--- src/rtl/proj_pkg.sv ---
// proj_pkg: shared constants and types for the MinHash hasher front end.
package proj_pkg;
    localparam int HASHER_SORTER_SIGNATURE = 32;
    localparam int INDICE_LEN = 16;
    localparam int HASHER_PIPE_DEPTH = 3;
    // All ones marks an empty slot; it matches the sorter reset value.
    localparam logic [HASHER_SORTER_SIGNATURE-1:0] EMPTY_SIGNATURE = '1;
    typedef enum logic [2:0] {IDLE, CLEAR, RUN, DRAIN, DONE} hasher_state_e;
    typedef struct packed {
        logic valid;
        logic [HASHER_SORTER_SIGNATURE-1:0] signature;
        logic [INDICE_LEN-1:0] index;
    } hash_slot_t;
endpackage

--- src/rtl/proj_hash_pipe.sv ---
// proj_hash_pipe: 3-stage multiply-shift hash pipeline with empty-slot substitution.
module proj_hash_pipe #(
    parameter int SIGNATURE_LEN = 32,
    parameter int INDICE_LEN = 16
) (
    input  logic clk,
    input  logic rst_n,
    input  logic valid,
    input  logic last,
    input  logic [SIGNATURE_LEN-1:0] data,
    input  logic [INDICE_LEN-1:0] index,
    input  logic [SIGNATURE_LEN-1:0] cfg_a,
    input  logic [2*SIGNATURE_LEN-1:0] cfg_b,
    output logic [SIGNATURE_LEN-1:0] signature,
    output logic [INDICE_LEN-1:0] sig_index,
    output logic last_valid
);
    localparam int PW = 2 * SIGNATURE_LEN;
    localparam logic [SIGNATURE_LEN-1:0] CLAMPED = {{(SIGNATURE_LEN-1){1'b1}}, 1'b0};
    logic v1, v2, l1, l2;
    logic [SIGNATURE_LEN-1:0] d1, hi, clamped;
    logic [INDICE_LEN-1:0] i1, i2;
    logic [PW-1:0] prod2, sum;
    always_comb begin
        sum = prod2 + cfg_b;
        hi = sum[PW-1 -: SIGNATURE_LEN];
        clamped = &hi ? CLAMPED : hi;
    end
    always_ff @(posedge clk) begin
        if (!rst_n) begin
            v1 <= 1'b0;
            v2 <= 1'b0;
            l1 <= 1'b0;
            l2 <= 1'b0;
            last_valid <= 1'b0;
            signature <= '1;
            sig_index <= '0;
        end else begin
            v1 <= valid;
            v2 <= v1;
            l1 <= valid & last;
            l2 <= l1;
            last_valid <= l2;
            signature <= v2 ? clamped : '1;
            sig_index <= v2 ? i2 : '0;
        end
    end
    always_ff @(posedge clk) begin
        d1 <= data;
        i1 <= index;
        i2 <= i1;
        prod2 <= {{SIGNATURE_LEN{1'b0}}, d1} * {{SIGNATURE_LEN{1'b0}}, cfg_a};
    end
endmodule

--- src/rtl/proj_hasher.sv ---
// proj_hasher: MinHash front end; frame FSM, index counter and hash config around the hash pipeline.
module proj_hasher
    import proj_pkg::*;
#(
    parameter int SIGNATURE_LEN = HASHER_SORTER_SIGNATURE,
    parameter int INDICE_LEN = proj_pkg::INDICE_LEN,
    parameter int PIPE_DEPTH = HASHER_PIPE_DEPTH
) (
    input  logic in_clk,
    input  logic in_rst_n,
    input  logic in_cfg_we,
    input  logic [SIGNATURE_LEN-1:0] in_cfg_a,
    input  logic [2*SIGNATURE_LEN-1:0] in_cfg_b,
    input  logic in_start,
    input  logic in_valid,
    input  logic [SIGNATURE_LEN-1:0] in_data,
    input  logic in_last,
    output logic out_ready,
    output logic [SIGNATURE_LEN-1:0] out_signature,
    output logic [INDICE_LEN-1:0] out_index,
    output logic out_clear_n,
    output logic out_busy,
    output logic out_done,
    output logic out_overflow
);
    localparam logic [INDICE_LEN-1:0] ONE = 1;
    if (PIPE_DEPTH != 3) begin : g_depth_check
        $error("proj_hasher: PIPE_DEPTH must be 3");
    end
    hasher_state_e state;
    logic [SIGNATURE_LEN-1:0] cfg_a;
    logic [2*SIGNATURE_LEN-1:0] cfg_b;
    logic [INDICE_LEN-1:0] cnt;
    logic sat, accept, last_valid;
    assign accept = in_valid && out_ready;
    always_ff @(posedge in_clk) begin
        if (!in_rst_n) begin
            state <= IDLE;
            cfg_a <= '0;
            cfg_b <= '0;
            cnt <= '0;
            sat <= 1'b0;
            out_ready <= 1'b0;
            out_clear_n <= 1'b1;
            out_busy <= 1'b0;
            out_done <= 1'b0;
            out_overflow <= 1'b0;
        end else begin
            out_clear_n <= 1'b1;
            out_done <= 1'b0;
            case (state)
                IDLE: begin
                    if (in_cfg_we) begin
                        cfg_a <= in_cfg_a;
                        cfg_b <= in_cfg_b;
                    end
                    if (in_start) begin
                        state <= CLEAR;
                        out_clear_n <= 1'b0;
                        out_busy <= 1'b1;
                    end
                end
                CLEAR: begin
                    state <= RUN;
                    cnt <= '0;
                    sat <= 1'b0;
                    out_overflow <= 1'b0;
                    out_ready <= 1'b1;
                end
                RUN: if (accept) begin
                    // The counter sticks at max; the second hit at max is the overflowing element.
                    if (cnt != '1) cnt <= cnt + ONE;
                    else if (sat) out_overflow <= 1'b1;
                    else sat <= 1'b1;
                    if (in_last) begin
                        state <= DRAIN;
                        out_ready <= 1'b0;
                    end
                end
                DRAIN: if (last_valid) begin
                    state <= DONE;
                    out_done <= 1'b1;
                end
                DONE: begin
                    state <= IDLE;
                    out_busy <= 1'b0;
                end
                default: state <= IDLE;
            endcase
        end
    end
    proj_hash_pipe #(.SIGNATURE_LEN(SIGNATURE_LEN), .INDICE_LEN(INDICE_LEN)) u_pipe (
        .clk(in_clk),
        .rst_n(in_rst_n),
        .valid(accept),
        .last(in_last),
        .data(in_data),
        .index(cnt),
        .cfg_a(cfg_a),
        .cfg_b(cfg_b),
        .signature(out_signature),
        .sig_index(out_index),
        .last_valid(last_valid)
    );
endmodule

--- config.mk ---
export PLATFORM = ihp-sg13g2
export DESIGN_NAME = proj_hasher
export DESIGN_NICKNAME = d
export VERILOG_FILES = /design/src/rtl/proj_pkg.sv /design/src/rtl/proj_hash_pipe.sv /design/src/rtl/proj_hasher.sv
export SDC_FILE = /design/constraint.sdc
export NUM_CORES = 2
export LEC_CHECK = 0
export BUFFER_PORTS_ARGS = -buffer_cell sg13g2_buf_2
export CAP_MARGIN = 10
export CELL_PAD_IN_SITES_DETAIL_PLACEMENT = 0
export CELL_PAD_IN_SITES_GLOBAL_PLACEMENT = 1
export CORE_MARGIN = 22
export CORE_UTILIZATION = 40
export CTS_BUF_LIST = sg13g2_buf_2 sg13g2_buf_4 sg13g2_buf_8
export DETAILED_ROUTE_END_ITERATION = 6
export PLACE_DENSITY_LB_ADDON = 0.1
export SLEW_MARGIN = 20
export SYNTH_ARGS = -nofsm -noshare
export SYNTH_HDL_FRONTEND = slang
export SYNTH_SLANG_ARGS = --single-unit
--- constraint.sdc ---
create_clock -name in_clk -period 4.65 [get_ports in_clk]
set_input_delay 0.465 -clock in_clk [delete_from_list [all_inputs] [get_ports in_clk]]
set_output_delay 0.465 -clock in_clk [all_outputs]
set_load 0.02 [all_outputs]
* After elaboration in Yosys (flattened, before gate mapping)
Cells that the tools add are included.
** Cells by class
- Reductions and logical operators :: 16
- Equality and inequality tests :: 12
- Add/subtract/negate cells :: 2
- Muxes and demuxes :: 23
- Multipliers :: 1
- Bitwise gates (word level) :: 3
** Operator list (count)
- $add 64x64->64 :: 1
- $mul 32x32->64 :: 1
- $mux 16 :: 2
- $pmux 16 s2 :: 1
- $reduce_and 32->1 :: 1
- $add 16x1->16 const B :: 1
- $ne 16x16->1 const B :: 1
- $mux 3 :: 4
- $pmux 3 s4 :: 1
- $mux 1 :: 11
- $ne 2x2->1 const B :: 5
- $reduce_and 2->1 :: 5
- $reduce_and 3->1 :: 3
- $pmux 1 s2 :: 4
- $reduce_and 4->1 :: 2
- $eq 3x2->1 const B :: 2
- $ne 2x1->1 const B :: 2
- $reduce_bool 2->1 :: 2
- $eq 3x1->1 const B :: 1
- $eq 3x3->1 const B :: 1
- $logic_not 3->1 :: 1
- $reduce_or 3->1 :: 1
- $not 1->1 :: 2
- $and 1x1->1 :: 1
- $logic_and 1x1->1 :: 1
** Word-level totals
- Flip-flop bits (word level) :: 302
- Input bits :: 134

* Depth between registers and ports, before layout
- Depth after elaboration :: 4
- Mapped depth :: 46
- Mapped depth without buffers :: 31

* By module
A second synthesis with hierarchy kept.
** Second synthesis, totals
- Cell total of the unflattened synthesis :: 9793
- Area total of the unflattened synthesis :: 113438.6 sq um
** By module, submodules not included
- proj_hash_pipe :: times used 1, area each 103307.1 sq um, cells an instance 9202
- proj_hasher :: times used 1, area each 10131.6 sq um, cells an instance 591

* Least setup slack after synthesis
No wires, ideal clock.
- Kind :: reg2reg
- From :: reg u_pipe.d1[9]
- To :: reg u_pipe.prod2[61]
- Cell stages (with the launch flop) :: 43
- Required time :: 4528 ps
- Library setup time :: 122 ps
- Clock period less this slack :: 4633 ps
- Path slack :: 17 ps
- Data arrival time :: 4511 ps
- Buffers on the path :: 11
- Cell sequence :: dfrbpq_1 > buf_8 > buf_8 > buf_8 > buf_8 > a22oi_1 > o21ai_1 > xor2_1 > xnor2_1 > xor2_1 > xor2_1 > a21o_1 > and3_1 > buf_1 > or3_1 > buf_2 > a21o_1 > and2_1 > [7 not listed] > o21ai_1 > a22oi_1 > a221oi_1 > a21oi_2 > nand3b_1 > a221oi_1 > buf_2 > o21ai_1 > nand3_1 > buf_8 > a22oi_1 > o21ai_1 > a21oi_1 > a221oi_1 > buf_4 > nor3_1 > or3_2 > xnor2_1
** On the way
- Word-level cells in the longest chain between the ends :: 1
** Ends and longest elaborated chain
- start, declared :: line proj_hash_pipe.sv:21 : logic [SIGNATURE_LEN-1:0] d1, hi, clamped;
- start signal, assigned :: line proj_hash_pipe.sv:49 : d1 <= data;
- $mul 32x32->64 :: line proj_hash_pipe.sv:52 : prod2 <= {{SIGNATURE_LEN{1'b0}}, d1} * {{SIGNATURE_LEN{1'b0}}, cfg_a};
- end signal, assigned :: line proj_hash_pipe.sv:52
- end, declared :: line proj_hash_pipe.sv:23 : logic [PW-1:0] prod2, sum;
Every way passes these cells.
A chain may end at the register's enable or synchronous reset.

* Final worst setup path
- From :: reg cfg_a[10]
- To :: reg u_pipe.prod2[63]
** On the way
- Word-level cells in the longest chain between the ends :: 1
** Ends and longest elaborated chain
- start, declared :: line proj_hasher.sv:31 : logic [SIGNATURE_LEN-1:0] cfg_a;
- start signal, assigned :: line proj_hasher.sv:54 : cfg_a <= in_cfg_a;
- $mul 32x32->64 :: line proj_hash_pipe.sv:52
Every way passes these cells.

==> flow_summary_export.csv <==
group,metric,value,unit
status,status,"complete, but fails checks",
status,violations,"setup timing",
cts,cts-root-buf,"buf_8",
detailed_routing,drcViolationCount,0,
cts,htreeDepth,3,
sta,final_max_slew_viol_count,0,
layout,final_core_util,50.2,%
critical_path,path_delay_family,"compound AO/OA/AOI/OAI gates",
layout,final_cells,13000,
floorplanning,die_area,0.337,mm^2
layout,antenna_cells,0,
detailed_routing,wl_metal4,8970,um
placed_design,dp.final_hpwl,266000,um
yosys,avgSynthCellArea,11.8,um^2
global_route,grt.overflow.total,0,
placed_design,port_buffers,186,
floorplanning,die_w,580,um
floorplanning,row_count,141,
global_route,grt_usage,11.6,%
sta,max_slew.worst_pin.slew,0.652,ns
sta,final_hold_viol_count,0,
critical_path,critical_path_class,"reg2reg",
floorplanning,start_util,40.3,%
critical_path,cp.arrival,5.43,ns
floorplanning,num_tap_cells,0,
global_route,grt-busiest-layer,"Metal2",
job,maxCapViolCount,0,
detailed_routing,wire_per_inst,23.8,um
global_route,grt_max_degree,9,
global_route,metal3_usage,22.3,%
layout,finalNetCount,13200,
power_and_ir_drop,p_per_area,187,mW/mm^2
layout,area.growth.synth_to_final,24.6,%
cts,insertion_delay,0.41,ns
sta,min_period,5.16,ns
detailed_routing,num_vias,70800,
yosys,netlist_instances,9760,
critical_path,slowest_delay,0.27,ns
detailed_routing,dr.pass1.iters,7,
global_route,grt_pass1_wl,467000,um
cts,clock-sinks,302,
yosys,yosysWarningCount,1,
cts,path_clk_slew,0.04,ns
critical_path,path_max_fanout,8,
critical_path,cp_num_buf_inv,13,
detailed_routing,wl,310000,um
sta,slew_headroom,74.0,%
critical_path,crit_slowest_cell,"a221oi_1",
min_path,worst_hold_path_type,"in2reg",
detailed_routing,drt.antenna.violating_nets,0,
yosys,ys_ff_latch,302,
sta,setup_ws,-0.510,ns
sta,clock.fmax,194,MHz
detailed_routing,wl_metal3,160000,um
floorplanning,fp.dieH,580,um
global_route,grt_use_metal4,0.304,%
global_route,metal2_usage,23.6,%
global_route,grt_pass1_vias,70300,
detailed_routing,vias_per_cell,5.43,
yosys,synth_area,0.115,mm^2
critical_path,critPathCaptureType,"flip-flop",
power_and_ir_drop,ir_drop,15800,uV
cts,cts_buffers,49,
global_route,grt_antenna_before_repair,0,
yosys,seq_area_frac_synth,12.9,%
sta,drv_fanout,0,
sta,setup_violations,18,
layout,layout-drive-gt1-share,11.0,%
critical_path,r2r_slack,-0.51,ns
critical_path,cp-start-kind,"flip-flop",
floorplanning,core_area,0.286,mm^2
detailed_routing,wl_metal2,140000,um
cts,tritoncts,"built",
sta,fin_skew,0.0623,ns
placed_design,place_inst,12500,
placed_design,dp_slack,-0.684,ns
detailed_routing,drtIter0Drc,3149,
critical_path,crit_required,4.92,ns
power_and_ir_drop,leakagePower,9590,nW
power_and_ir_drop,power,26.8,mW
critical_path,cpMostUsedCell,"xnor2_1",
sta,finalCritPeriodShare,111,%
placed_design,gp_congestion,0.497,
cts,cts_buffer_depth,3,
sta,rsz0062_at_grt,"true",
floorplanning,io_pins,187,
yosys,ys_types,40,
[per-layer routing]
layer   up-vias  share of wire, %
Metal1    38400                 -
Metal2    31000                45
Metal3     1425                52
Metal4       26               2.9
Metal5        -              0.11
[cell type report]
class / instances / area [um^2]
Clock inverter: 10 / 61.7
Timing Repair Buffer: 4108 / 38600
Multi-Input combinational cell: 8068 / 85400
Sequential cell: 302 / 14800
Inverter: 205 / 1120
Fill cell: 18100 / 142000
Clock buffer: 50 / 1180
Tie cell: 302 / 2190
[cells by family (layout without fill, tap and decap cells)]
| logic type | after synthesis | after routing | share of synthesized area (%) |
|---|---|---|---|
| and+or+nand+nor | 3979 | 3979 | 29.1 |
| muxes | 143 | 143 | 2.25 |
| buffers and inverters | 1389 | 4373 | 13.8 |
| xor gates and xnor gates | 1975 | 1975 | 24.9 |
| AOI/OAI and AO/OA | 1971 | 1971 | 17.2 |
| other | 1 | 302 | 0.00631 |
| DFF | 302 | 302 | 12.9 |
[power breakdown]
part           total [mW]  internal (mW)  switching (mW)
clock network        1.59          0.800           0.780
registers            4.37           4.16           0.215
logic                20.8           10.3            10.6
total                26.8           15.2            11.6
[cells in the final DEF, fill, tap and decap left out, drive strengths merged]
cell type,n
or2,228
nand2,1633
xor2,472
a21o,236
nor2b,136
or4,6
nand3b,34
a221oi,78
tiehi,302
nand2b,185
or3,50
nor3,133
a22oi,275
inv,215
dlygate4sd3,7
o21ai,829
and4,33
nand3,182
nor2,604
nor4,60
dfrbpq,302
xnor2,1503
and3,51
mux2,143
and2,393
nand4,251
a21oi,553
buf,4151
[sequential cells by signal (all words and copies together) (netlist names), 3 cells and up]
| register | flops |
|---|---|
| u_pipe.i1 | 16 |
| cfg_a | 32 |
| u_pipe.d1 | 32 |
| cfg_b | 64 |
| cnt | 16 |
| u_pipe.signature | 32 |
| u_pipe.sig_index | 16 |
| state | 3 |
| u_pipe.prod2 | 64 |
| u_pipe.i2 | 16 |
[metrics by stage]
step / hold slack (ns) / setup TNS [ns] / cell area [um^2]
floorplan: 0.184 / 0 / 117000
global route: 0.00293 / -18.05 / 143000
finish: 0.144 / -5.71 / 143000
detailed placement: 0.185 / -12.87 / 136000
global placement: 0.184 / -8.23 / 136000
CTS: 0.0270 / -5.36 / 141000
[worst reg2reg max path: cells and delay by family (launching register included)]
family | cells | stage delay [ns]
buffers and inverters | 13 | 1.22
DFF | 1 | 0.20
AOI/OAI and AO/OA | 13 | 1.49
and+or+nand+nor | 10 | 1.16
xor gates and xnor gates | 7 | 0.93
[final timing paths]
path,start,cells past startpoint,endpoint
setup / recovery,cfg_a[10],43,u_pipe.prod2[63]
hold / removal,in_data[4],1,u_pipe.d1[4]
setup reg to reg,cfg_a[10],43,u_pipe.prod2[63]
hold reg to reg,u_pipe.i1[2],0,u_pipe.i2[2]
[synthesized netlist by cell type (all sizes together)]
library cell / instances / area share (%)
xor2: 472 / 6.0
nor2: 604 / 3.8
dfrbpq: 302 / 13
mux2: 143 / 2.3
nor3: 133 / 1.1
and4: 33 / 0.42
nand3: 182 / 1.4
or4: 6 / 0.077
xnor2: 1503 / 19
buf: 1184 / 13
a21oi: 553 / 4.4
nand2: 1633 / 10
or3: 50 / 0.56
tiehi: 1 / 0.0063
a22oi: 275 / 2.6
o21ai: 829 / 6.5
a21o: 236 / 2.6
inv: 205 / 0.97
nor4: 60 / 0.59
nor2b: 136 / 1.1
nand3b: 34 / 0.38
nand2b: 185 / 1.5
a221oi: 78 / 0.98
and2: 393 / 3.1
and3: 51 / 0.56
or2: 228 / 1.8
nand4: 251 / 2.4
[repair_timing]
action	CTS	global route
cloned	0	0
endpoints found under the hold margin	7	0
pin swaps	290	376
setup buffers	363	223
gates resized for setup	185	249
setup endpoints to repair	47	58
hold buffers	7	0
Note: power is estimated with default switching activity, not from simulation.
